File: src/rtl/cpu_div_pkg.sv
// Shared definitions for the execute-stage integer divider.
package cpu_div_pkg;
  localparam int XLEN      = 32;
  localparam int DIV_WIDTH = XLEN;

  typedef enum logic [1:0] {
    IDLE,
    CALC,
    DONE
  } div_state_t;
endpackage

File: src/rtl/div_radix2_step.sv
// One restoring-division iteration: shift in the next dividend bit, trial-subtract, select.
module div_radix2_step #(
  parameter int WIDTH = 32
) (
  input  logic [WIDTH-2:0] i_rem,
  input  logic             i_q_msb,
  input  logic [WIDTH-1:0] i_dvs,
  output logic [WIDTH-1:0] o_rem,
  output logic             o_q_bit
);
  logic [WIDTH-1:0] w_partial;
  logic [WIDTH:0]   w_trial;

  assign w_partial = {i_rem, i_q_msb};
  assign w_trial   = {1'b0, w_partial} - {1'b0, i_dvs};
  assign o_q_bit   = ~w_trial[WIDTH];
  assign o_rem     = w_trial[WIDTH] ? w_partial : w_trial[WIDTH-1:0];
endmodule

File: src/rtl/div_radix2.sv
// Iterative radix-2 restoring divider, one quotient bit per cycle, valid/ready on both sides.
// Signed operands are divided as magnitudes and the signs are fixed up on entry to DONE.
module div_radix2
  import cpu_div_pkg::*;
#(
  parameter int WIDTH = DIV_WIDTH
) (
  input  logic             clk,
  input  logic             rst,
  input  logic             flush,
  input  logic             in_valid,
  output logic             in_ready,
  input  logic [WIDTH-1:0] dividend,
  input  logic [WIDTH-1:0] divisor,
  input  logic             is_signed,
  output logic             out_valid,
  input  logic             out_ready,
  output logic [WIDTH-1:0] quotient,
  output logic [WIDTH-1:0] remainder,
  output logic             div_by_zero
);
  localparam int             CW   = $clog2(WIDTH);
  localparam logic [CW-1:0]  LAST = CW'(WIDTH - 1);

  div_state_t       r_state, w_state_nxt;
  logic [CW-1:0]    r_cnt;
  logic [WIDTH-1:0] r_dnd;
  logic [WIDTH-1:0] r_dvs;
  // Partial remainder stays below 2^(WIDTH-1) until the final step, so WIDTH-1 bits suffice.
  logic [WIDTH-2:0] r_rem;
  logic             r_qneg, r_rneg;
  logic [WIDTH-1:0] r_quotient, r_remainder;
  logic             r_dbz;

  logic             w_accept, w_last, w_dvs_zero;
  logic             w_dnd_neg, w_dvs_neg;
  logic [WIDTH-1:0] w_dnd_mag, w_dvs_mag;
  logic [WIDTH-1:0] w_rem_nxt, w_q_nxt;
  logic             w_q_bit;

  assign in_ready    = (r_state == IDLE);
  assign out_valid   = (r_state == DONE);
  assign quotient    = r_quotient;
  assign remainder   = r_remainder;
  assign div_by_zero = r_dbz;

  assign w_accept   = in_ready & in_valid & ~flush;
  assign w_last     = (r_state == CALC) & (r_cnt == LAST);
  assign w_dvs_zero = (divisor == '0);
  assign w_dnd_neg  = is_signed & dividend[WIDTH-1];
  assign w_dvs_neg  = is_signed & divisor[WIDTH-1];
  assign w_dnd_mag  = w_dnd_neg ? -dividend : dividend;
  assign w_dvs_mag  = w_dvs_neg ? -divisor : divisor;
  assign w_q_nxt    = {r_dnd[WIDTH-2:0], w_q_bit};

  div_radix2_step #(.WIDTH(WIDTH)) u_step (
    .i_rem   (r_rem),
    .i_q_msb (r_dnd[WIDTH-1]),
    .i_dvs   (r_dvs),
    .o_rem   (w_rem_nxt),
    .o_q_bit (w_q_bit)
  );

  always_ff @(posedge clk) begin
    if (rst) r_state <= IDLE;
    else     r_state <= w_state_nxt;
  end

  always_comb begin
    w_state_nxt = r_state;
    case (r_state)
      IDLE:    if (w_accept) w_state_nxt = w_dvs_zero ? DONE : CALC;
      CALC:    if (r_cnt == LAST) w_state_nxt = DONE;
      DONE:    if (out_ready) w_state_nxt = IDLE;
      default: w_state_nxt = IDLE;
    endcase
    if (flush) w_state_nxt = IDLE;
  end

  always_ff @(posedge clk) begin
    if (rst) begin
      r_cnt       <= '0;
      r_dnd       <= '0;
      r_dvs       <= '0;
      r_rem       <= '0;
      r_qneg      <= 1'b0;
      r_rneg      <= 1'b0;
      r_quotient  <= '0;
      r_remainder <= '0;
      r_dbz       <= 1'b0;
    end else if (w_accept) begin
      r_cnt  <= '0;
      r_dnd  <= w_dnd_mag;
      r_dvs  <= w_dvs_mag;
      r_rem  <= '0;
      r_qneg <= w_dnd_neg ^ w_dvs_neg;
      r_rneg <= w_dnd_neg;
      if (w_dvs_zero) begin
        r_quotient  <= '1;
        r_remainder <= dividend;
        r_dbz       <= 1'b1;
      end
    end else if ((r_state == CALC) && !flush) begin
      r_cnt <= r_cnt + 1'b1;
      r_dnd <= w_q_nxt;
      r_rem <= w_rem_nxt[WIDTH-2:0];
      if (w_last) begin
        r_quotient  <= r_qneg ? -w_q_nxt : w_q_nxt;
        r_remainder <= r_rneg ? -w_rem_nxt : w_rem_nxt;
        r_dbz       <= 1'b0;
      end
    end
  end
endmodule
File: config.mk
export PLATFORM = asap7
export DESIGN_NAME = div_radix2
export DESIGN_NICKNAME = d
export VERILOG_FILES = /design/src/rtl/cpu_div_pkg.sv /design/src/rtl/div_radix2_step.sv /design/src/rtl/div_radix2.sv
export SDC_FILE = /design/constraint.sdc
export NUM_CORES = 1
export LEC_CHECK = 0
export BUFFER_PORTS_ARGS = -buffer_cell BUFx2_ASAP7_75t_R
export CORE_MARGIN = 3
export CORE_UTILIZATION = 55
export CORNER = TC
export CTS_BUF_LIST = BUFx16f_ASAP7_75t_R
export DETAILED_ROUTE_END_ITERATION = 7
export GPL_ROUTABILITY_DRIVEN = 0
export PLACE_DENSITY = 0.81
export SYNTH_ARGS = -nofsm -noshare
export SYNTH_HDL_FRONTEND = slang
export SYNTH_SLANG_ARGS = --single-unit
File: constraint.sdc
# times in ps, capacitances in fF
create_clock -name clk -period 670 [get_ports clk]
set_clock_uncertainty 20 [all_clocks]
set_input_delay 134 -clock clk [delete_from_list [all_inputs] [get_ports clk]]
set_output_delay 134 -clock clk [all_outputs]
set_load 0.5 [all_outputs]
==> impl_metrics.json, run 1 <==
{
  "status": "finished, final reports clean",
  "drive_gt1_share_pct": 43.3,
  "hold_end": "remainder[6]$_SDFFE_PP0P_",
  "grt.total_usage_pct": 9.37,
  "grt_first_pass_wirelength_mm": 7.83,
  "hold_viol": 0,
  "io_pins": 137,
  "p_sw_uw": 329,
  "postRouteAntennaNets": 0,
  "ys_warn_count": 1,
  "path_class": "in2reg",
  "hold_buffers": 0,
  "diodes": 0,
  "syn_inst": 1666,
  "dr.pass1.iters": 4,
  "final_cell_mix": "DFFHQNx1 (169), INVx1 (168), BUFx2 (136)",
  "clock-sinks": 169,
  "end_kind": "flip-flop",
  "maxCapViolCount": 0,
  "synthAdderAreaFrac_pct": 0.549,
  "cp_cell_sequence": "BUFx2 > OR5x1 > OR5x1 > OR4x1 > OR5x1 > OR5x1 > OR4x1 > OR2x2 > OR4x2 > OAI21x1 > BUFx6f > BUFx3 > OAI21x1 > AO21x1 > AOI21x1",
  "port_buffers": 136,
  "clk_latency_ps": 64,
  "initial_core_util_pct": 56.3,
  "cp_slowest_cell": "OR4x2",
  "wl_m4_um": 654,
  "first_iter_violations": 519,
  "switching_share_pct": 32.1,
  "yosys_register_bits": 169,
  "syn_to_final_growth_pct": 9.73,
  "dp_hpwl_mm": 4.03,
  "grt_pass1_vias": 14518,
  "rr_worst_depth": 14,
  "slowest_delay_ps": 55,
  "min_period_ps": 658,
  "routed_via_density": 8.58,
  "synth.avg_cell_area_sq_um": 0.123,
  "via_count": 16532,
  "synth_area_sq_um": 205,
  "final_common_cell": "DFFHQNx1",
  "timing.max_slew.rel_slack_pct": 20.7,
  "synth_comb_area_leader": "compound AO/OA/AOI/OAI gates",
  "place_worst_setup_slack_ps": -54.9,
  "root_buffer": "BUFx16f",
  "wl_m2_mm": 1.79,
  "tightest_slew_ps": 254,
  "start_kind": "primary input",
  "final_nets": 1846,
  "timing.rr.start": "r_rem[15]$_SDFFE_PP0P_",
  "final_cells": 1927,
  "die_height_um": 25.3,
  "vdd_drop_max_mv": 2.75,
  "required_ps": 689,
  "cts_buffers": 17,
  "synth-compound-area-share_pct": 32.1,
  "ctsHtreeMaxLevel": 4,
  "cts_buffer_depth": 2,
  "synthSimpleGateAreaFrac_pct": 23.4,
  "post-place-cells": 1894,
  "whs_path_depth": 1,
  "regToRegSetupSlack_ps": 12,
  "pwr-share-clk_pct": 35.4,
  "reg2reg_to": "remainder[26]$_SDFFE_PP0P_",
  "arrival_ps": 677,
  "setup_slack_ps": 11.7,
  "setup_viol": 0,
  "rows": 70,
  "core_sq_um": 363,
  "wl_mm": 5.18,
  "hp-start": "remainder[6]$_SDFFE_PP0P_",
  "wl_per_cell_um": 2.69,
  "grt_max_degree": 64,
  "fmax_mhz": 1520,
  "overflow": 0,
  "min_path_type": "reg2reg",
  "drcViolationCount": 0,
  "p_leak_uw": 0.217,
  "ys_types": 38,
  "power_density_nw_per_um2": 4570,
  "yosysSeqAreaShare_pct": 24.1,
  "power_report.internal_total_uw": 697,
  "fp.dieArea_sq_um": 639,
  "comb_power_share_pct": 32.4,
  "synthXorXnorAreaFrac_pct": 12.5,
  "cp_common_cell": "OR5x1",
  "pwr-share-seq_pct": 32.2,
  "tritoncts": "built",
  "drv_slew": 0,
  "min_period_over_period_pct": 98.3,
  "synth.net_count": 1737,
  "m3WireLength_mm": 2.50,
  "crit_start": "divisor[0]",
  "tns_ps": 0,
  "clk_pin_slew_worst_paths_ps": 13,
  "die_w_um": 25.3,
  "critPathMaxFanout": 13
}
power by group through the flow:
stage	clock, uW	sequential, uW	combinational [uW]
2_1_floorplan	0	333	284
3_3_place_gp	0	338	324
3_5_place_dp	0	338	328
4_1_cts	363	330	329
5_1_grt	372	331	343
6_report	363	330	333
per-layer routing:
layer | vias to the layer above | part of all wire (%) | track usage, %
M1 | 6180 | - | -
M2 | 8960 | 34 | 20.9
M3 | 1230 | 48 | 18.9
M4 | 156 | 13 | 2.63
M5 | 6 | 4.5 | 2.99
M6 | 0 | 0 | 0
M7 | - | 0 | 0
flip-flops by register name, indices dropped and copies added (netlist names):
| name | flops |
|---|---|
| div_by_zero | 1 |
| r_cnt | 5 |
| r_state | 2 |
| quotient | 32 |
| r_qneg | 1 |
| r_rneg | 1 |
| remainder | 32 |
| r_dvs | 32 |
| r_rem | 31 |
| r_dnd | 32 |
critical path: cells and delay by family:
family / cells / cell delay [ps]
AOI/OAI and AO/OA: 4 / 80
and+or+nand+nor: 8 / 381
buffers and inverters: 3 / 72
per-stage QoR:
stage | total power [uW] | hold slack, ps | util [%] | instance area, sq um
global placement | 662 | 40.0 | 59.6 | 216
finish | 1030 | 40.2 | 61.8 | 225
floorplan | 618 | 36.4 | - | 205
CTS | 1020 | 39.9 | 61.7 | 224
global route | 1050 | 43.0 | 61.8 | 225
detailed placement | 666 | 38.6 | 59.6 | 216
layout make-up:
type	instances	area, sq um
Clock buffer	21	6.74
Multi-Input combinational cell	1227	141
Tap cell	140	4.08
Sequential cell	169	49.3
Fill cell	1877	139
Timing Repair Buffer	194	15.5
Clock inverter	10	1.11
Inverter	166	7.28
cells by family (layout without fill, tap and decap cells):
family	Yosys count	count (layout)
AOI/OAI and AO/OA	541	542
and+or+nand+nor	517	517
xor gates and xnor gates	160	160
DFF	169	169
buffers and inverters	271	391
adders and majority gates	8	8
worst max-delay path by stage:
stage / to / slack [ps] / depth (start not counted)
3_3_place_gp: remainder[30]$_SDFFE_PP0P_ / -47 / 15
4_1_cts: remainder[0]$_SDFFE_PP0P_ / 11 / 13
3_5_place_dp: remainder[30]$_SDFFE_PP0P_ / -55 / 15
5_1_grt: remainder[26]$_SDFFE_PP0P_ / -0.7 / 14
2_1_floorplan: remainder[27]$_SDFFE_PP0P_ / -1 / 13
6_report: remainder[21]$_SDFFE_PP0P_ / 12 / 15
cell usage after synthesis:
master    number  area [sq um]
AND2x2       118          10.3
AND3x1        63          5.51
AND4x1        30          3.06
AND5x1         8         0.933
AO211x2        3         0.700
AO21x1       107          9.36
AO221x1       69          10.1
AO222x2        1         0.175
AO22x1        15          1.97
AO31x2        10          2.33
AO32x1        19          2.22
AOI211x1      19          3.32
AOI21x1       49          5.72
AOI221x1       7          1.43
AOI22x1        5         0.729
BUFx2        104          7.58
BUFx3          1        0.0875
DFFHQNx1     169          49.3
FAx1           1         0.204
INVx1        166          7.26
MAJx2          7         0.919
NAND2x1      116          10.1
NAND3x1       10          1.60
NOR2x1        29          2.54
NOR3x1         9          1.44
OA211x2      115          13.4
OA21x2        76          7.76
OA221x2        3         0.700
OA22x2         3         0.437
OA31x2         6          1.31
OAI21x1       32          3.73
OAI22x1        2         0.292
OR2x2         45          3.94
OR3x1         55          4.81
OR4x1         23          2.35
OR5x1         11          1.28
XNOR2x2      135          21.7
XOR2x2        25          4.01
what timing repair did:
item | 4_1_cts | 5_1_grt
setup buffers | 0 | 1
setup endpoints to repair | 0 | 14
gates resized for setup | 0 | 2
endpoints found under the hold margin | 0 | 0
Note: power is estimated with default switching activity, not from simulation.
==> run 2, diff against run 1 <==
Settings changed: CORE_ASPECT_RATIO set to 0.8.
==> run 2 against run 1 <==
Against the previous run:
- clock-buffer cell count decreased by 1
- die area increased by 0.23%
- hold slack got worse by 1.4 ps
- maximum frequency increased by 0.37%
- core utilization decreased by 0.34 points
- register-to-register slack improved by 3 ps
- global-route usage about the same
- design area about the same
- critical path type unchanged
- critical endpoint unchanged
==> impl_metrics.json, run 2 (same netlist as run 1, synthesis figures left out) <==
{
  "routed_via_density": 8.59,
  "io_pins": 137,
  "p_leak_uw": 0.217,
  "cp_top_family": "simple AND/OR/NAND/NOR gates",
  "vdd_drop_max_mv": 2.83,
  "dpl_cell_area_sq_um": 216,
  "wl_per_cell_um": 2.72,
  "rows": 63,
  "fp.dieArea_sq_um": 641,
  "dp_hpwl_mm": 4.05,
  "cp_slowest_cell": "OR5x1",
  "clock-sinks": 169,
  "timing.max_slew.rel_slack_pct": 20.1,
  "cp_num_buf_inv": 3,
  "cts_buffers": 17,
  "final_area_sq_um": 225,
  "timing.rr.start": "r_rem[17]$_SDFFE_PP0P_",
  "start_kind": "primary input",
  "power_density_nw_per_um2": 4560,
  "overflow": 0,
  "arrival_ps": 673,
  "wl_mm": 5.20,
  "grt_first_pass_wirelength_mm": 7.78,
  "drcViolationCount": 0,
  "grt.total_usage_pct": 9.37,
  "min_path_type": "reg2reg",
  "fmax_mhz": 1520,
  "crit_start": "divisor[0]",
  "wl_m2_mm": 1.85,
  "diodes": 0,
  "rsz0062_at_grt": "false",
  "end_kind": "flip-flop",
  "hold_ws_ps": 38.8,
  "m3WireLength_mm": 2.32,
  "drv_slew": 0,
  "p_total_uw": 1020,
  "via_count": 16449,
  "maxCapViolCount": 0,
  "place_worst_setup_slack_ps": -48.6,
  "slowest_delay_ps": 57,
  "setup_viol": 0,
  "drive_gt1_share_pct": 43.6,
  "clk_latency_ps": 63,
  "path_class": "in2reg",
  "tightest_slew_ps": 256,
  "setup_slack_ps": 14.1,
  "initial_core_util_pct": 56.0,
  "min_period_ps": 656,
  "wl_m4_um": 780,
  "cts_buffer_depth": 2,
  "final_cell_mix": "DFFHQNx1 (169), INVx1 (165), BUFx2 (136)",
  "dr.pass1.iters": 4,
  "syn_to_final_growth_pct": 9.80,
  "die_height_um": 23.3,
  "final_cells": 1915,
  "hp-start": "remainder[0]$_SDFFE_PP0P_",
  "cp_common_cell": "OR5x1",
  "core_sq_um": 366,
  "grt_max_degree": 75,
  "ctsHtreeMaxLevel": 4,
  "die_w_um": 27.6,
  "grt_pass1_vias": 14350,
  "status": "finished, final reports clean",
  "postRouteAntennaNets": 0,
  "clk_pin_slew_worst_paths_ps": 13,
  "root_buffer": "BUFx16f",
  "fillers": 1822,
  "cp_cell_sequence": "BUFx2 > OR5x1 > OR5x1 > OR4x1 > OR5x1 > OR5x1 > OR4x1 > OR2x2 > OR4x2 > OAI21x1 > BUFx6f > BUFx3 > OAI21x1 > AO21x1 > AOI21x1",
  "required_ps": 687,
  "post-place-cells": 1881,
  "final_nets": 1847,
  "critPathMaxFanout": 15,
  "min_period_over_period_pct": 97.9,
  "port_buffers": 136,
  "hold_viol": 0,
  "first_iter_violations": 525,
  "hold_buffers": 0,
  "tritoncts": "built",
  "final_common_cell": "DFFHQNx1"
}
run 2: cell types whose count changed in the layout (fill, tap and decap cells not counted), sizes merged:
cell / before / now
INV: 175 / 174
BUF: 215 / 216
CKINVDC: 1 / 4
OA21: 77 / 76
run 2: path summary, 6_finish.rpt:
| check | endpoint | slack, ps | cells past startpoint |
|---|---|---|---|
| setup / recovery | remainder[21]$_SDFFE_PP0P_ | 14 | 15 |
| hold reg to reg | remainder[0]$_SDFFE_PP0P_ | 39 | 1 |
| hold / removal | remainder[0]$_SDFFE_PP0P_ | 39 | 1 |
| setup reg to reg | remainder[26]$_SDFFE_PP0P_ | 15 | 14 |
run 2: final cells by class:
cell class	instances	area [sq um]	area share (%)
clock buffer	20	6.42	2.86
clock inverter	12	1.98	0.883
inverter	166	7.28	3.24
multi-input combinational	1226	140	62.5
sequential	169	49.3	21.9
tap	126	3.67	1.64
timing repair buffer	196	15.6	6.93
run 2: power by group:
group / switching [uW] / internal (uW) / leakage, uW
sequential: 15.1 / 314 / 0.0374
combinational: 174 / 162 / 0.168
clock: 145 / 213 / 0.0116
total: 334 / 690 / 0.217
run 2: worst reg2reg max path: cells and delay by family, from the launching register on:
family | cells | stage delay [ps]
xor+xnor | 1 | 47
simple gates | 7 | 283
buf+inv | 1 | 36
flops | 1 | 67
compound gates | 5 | 195
run 2: per-stage QoR:
| step | setup TNS (ps) | util [%] |
|---|---|---|
| 2_1_floorplan | -1.37 | - |
| 3_3_place_gp | -1945 | 59.1 |
| 3_5_place_dp | -2392 | 59.1 |
| 4_1_cts | 0 | 61.4 |
| 5_1_grt | 0 | 61.4 |
| 6_report | 0 | 61.4 |
run 2: what timing repair did:
action                                  4_1_cts  5_1_grt
endpoints found under the setup margin        0       12
setup buffers                                 0        2
resized for setup                             0        4
run 2: metal layers:
metal / vias to the layer above / track usage (%)
M7: - / 0
M3: 1271 / 17.6
M2: 8828 / 21.2
M5: 2 / 3.03
M1: 6181 / -
M6: 0 / 0
M4: 167 / 3.83
==> run 3, diff against run 2 <==
Settings changed: CORE_UTILIZATION 55 to 66, PLACE_DENSITY 0.81 to 0.91, REMOVE_ABC_BUFFERS set to 1.
Clock period 670 ps to 823 ps, I/O delays scaled along.
==> run 3 against run 2 <==
Against the previous run:
- core utilization is 11 points higher
- final cell count is 2.8% lower
- setup slack better by 47 ps
- hold slack better by 0.60 ps
- power is 18% lower
- first-iteration DRC count is 5.5% higher
- critical path depth is 2 lower
- wire length is 1.2% lower
==> impl_metrics.json, run 3 (same netlist as run 1, synthesis figures left out) <==
{
  "status": "finished, final reports clean",
  "vdd_drop_max_mv": 2.63,
  "via_count": 16749,
  "diodes": 0,
  "drv_slew": 0,
  "final_common_cell": "DFFHQNx1",
  "fp.dieArea_sq_um": 559,
  "tns_ps": 0,
  "routed_via_density": 9.00,
  "die_w_um": 25.7,
  "min_period_over_period_pct": 92.5,
  "final_nets": 1805,
  "arrival_ps": 794,
  "grt_max_degree": 91,
  "min_path_type": "reg2reg",
  "syn_to_final_growth_pct": 7.79,
  "postRouteAntennaNets": 0,
  "cts_buffer_depth": 2,
  "dp_hpwl_mm": 3.85,
  "min_period_ps": 762,
  "initial_core_util_pct": 67.6,
  "path_class": "in2reg",
  "tightest_slew_ps": 274,
  "clk_pin_slew_worst_paths_ps": 16,
  "grt_pass1_vias": 14252,
  "maxCapViolCount": 0,
  "ctsHtreeMaxLevel": 4,
  "root_buffer": "BUFx16f",
  "wl_mm": 5.14,
  "cp_cell_sequence": "BUFx2 > OR5x1 > OR5x1 > OR4x1 > OR5x1 > OR5x1 > OR4x1 > OR2x2 > OR4x1 > OA21x2 > BUFx6f > OR3x1 > OA211x2",
  "drive_gt1_share_pct": 42.0,
  "dr.pass1.iters": 4,
  "start_kind": "primary input",
  "cp_common_cell": "OR5x1",
  "post-cts-setup-buffers": 0,
  "hold_buffers": 0,
  "io_pins": 137,
  "clock-sinks": 169,
  "cp_slowest_cell": "OR5x1",
  "power_density_nw_per_um2": 3800,
  "core_sq_um": 303,
  "place_worst_setup_slack_ps": 8.43,
  "hold_viol": 0,
  "rsz0062_at_grt": "false",
  "grt_first_pass_wirelength_mm": 7.71,
  "die_height_um": 21.7,
  "p_leak_uw": 0.210,
  "end_kind": "flip-flop",
  "cts_buffers": 17,
  "fmax_mhz": 1310,
  "setup_viol": 0,
  "final_cell_mix": "DFFHQNx1 (169), INVx1 (165), BUFx2 (136)",
  "critPathMaxFanout": 22,
  "overflow": 0,
  "required_ps": 855,
  "fin_util_pct": 72.9,
  "setup_slack_ps": 61.3,
  "wl_per_cell_um": 2.76,
  "clk_latency_ps": 68,
  "tritoncts": "built",
  "slowest_delay_ps": 65,
  "hold_ws_ps": 39.4,
  "drcViolationCount": 0,
  "timing.max_slew.rel_slack_pct": 14.3,
  "post_cts_resized": 0,
  "first_iter_violations": 554,
  "rows": 57,
  "port_buffers": 136,
  "grt.total_usage_pct": 10.5
}
[run 3: cell types whose count changed in the layout (fill, tap and decap cells not counted), moves of 2 or more]
cell          delta
BUFx6f           -4
CKINVDCx5p33     -2
AND3x2           -2
AND3x1           +2
INVx6            +3
BUFx3           -39
INVx3            -2
[run 3: path summary, 6_finish.rpt]
check                        startpoint                          to  slack [ps]  cells after the start
max                          divisor[3]   quotient[13]$_SDFFE_PP0P_          61                     13
min          remainder[12]$_SDFFE_PP0P_  remainder[12]$_SDFFE_PP0P_          39                      1
max reg2reg      r_dvs[19]$_SDFFE_PP0P_  remainder[24]$_SDFFE_PP0P_         101                     13
min reg2reg  remainder[12]$_SDFFE_PP0P_  remainder[12]$_SDFFE_PP0P_          39                      1
[run 3: report_power, final]
part / total [uW] / leakage [uW] / switching [uW] / internal, uW
Combinational: 265 / 0.161 / 138 / 126
Sequential: 271 / 0.0374 / 15.0 / 256
Clock: 302 / 0.0121 / 120 / 182
[run 3: area by class of cell]
class	instances	area, sq um
Clock buffer	21	6.74
Clock inverter	11	1.75
Timing Repair Buffer	154	11.8
Tap cell	114	3.32
Multi-Input combinational cell	1226	140
Sequential cell	169	49.3
Fill cell	1476	82.0
Inverter	166	7.28
[run 3: critical path, delay by kind of cell]
family | cells | cell delay, ps
AOI/OAI and AO/OA | 2 | 100
buffers and inverters | 2 | 59
and+or+nand+nor | 9 | 458
[run 3: per-stage QoR]
step | total power [uW] | instance area, sq um | std cells
floorplan | 495 | 197 | 1561
global placement | 532 | 212 | 1829
detailed placement | 536 | 212 | 1829
CTS | 832 | 221 | 1861
global route | 852 | 221 | 1861
finish | 837 | 221 | 1861
[run 3: routing by layer]
layer  vias to the layer above  share of wire, %  global-route usage, %  routed length (um)
M1                        6097                 -                      -                   -
M2                        8811                32                   23.6                1640
M4                         173                17                   3.81                 890
M6                           0                 0                      0                   0
M3                        1664                47                   20.6                2430
M5                           4               3.6                   2.69                 186
M7                           -                 0                      0                   0
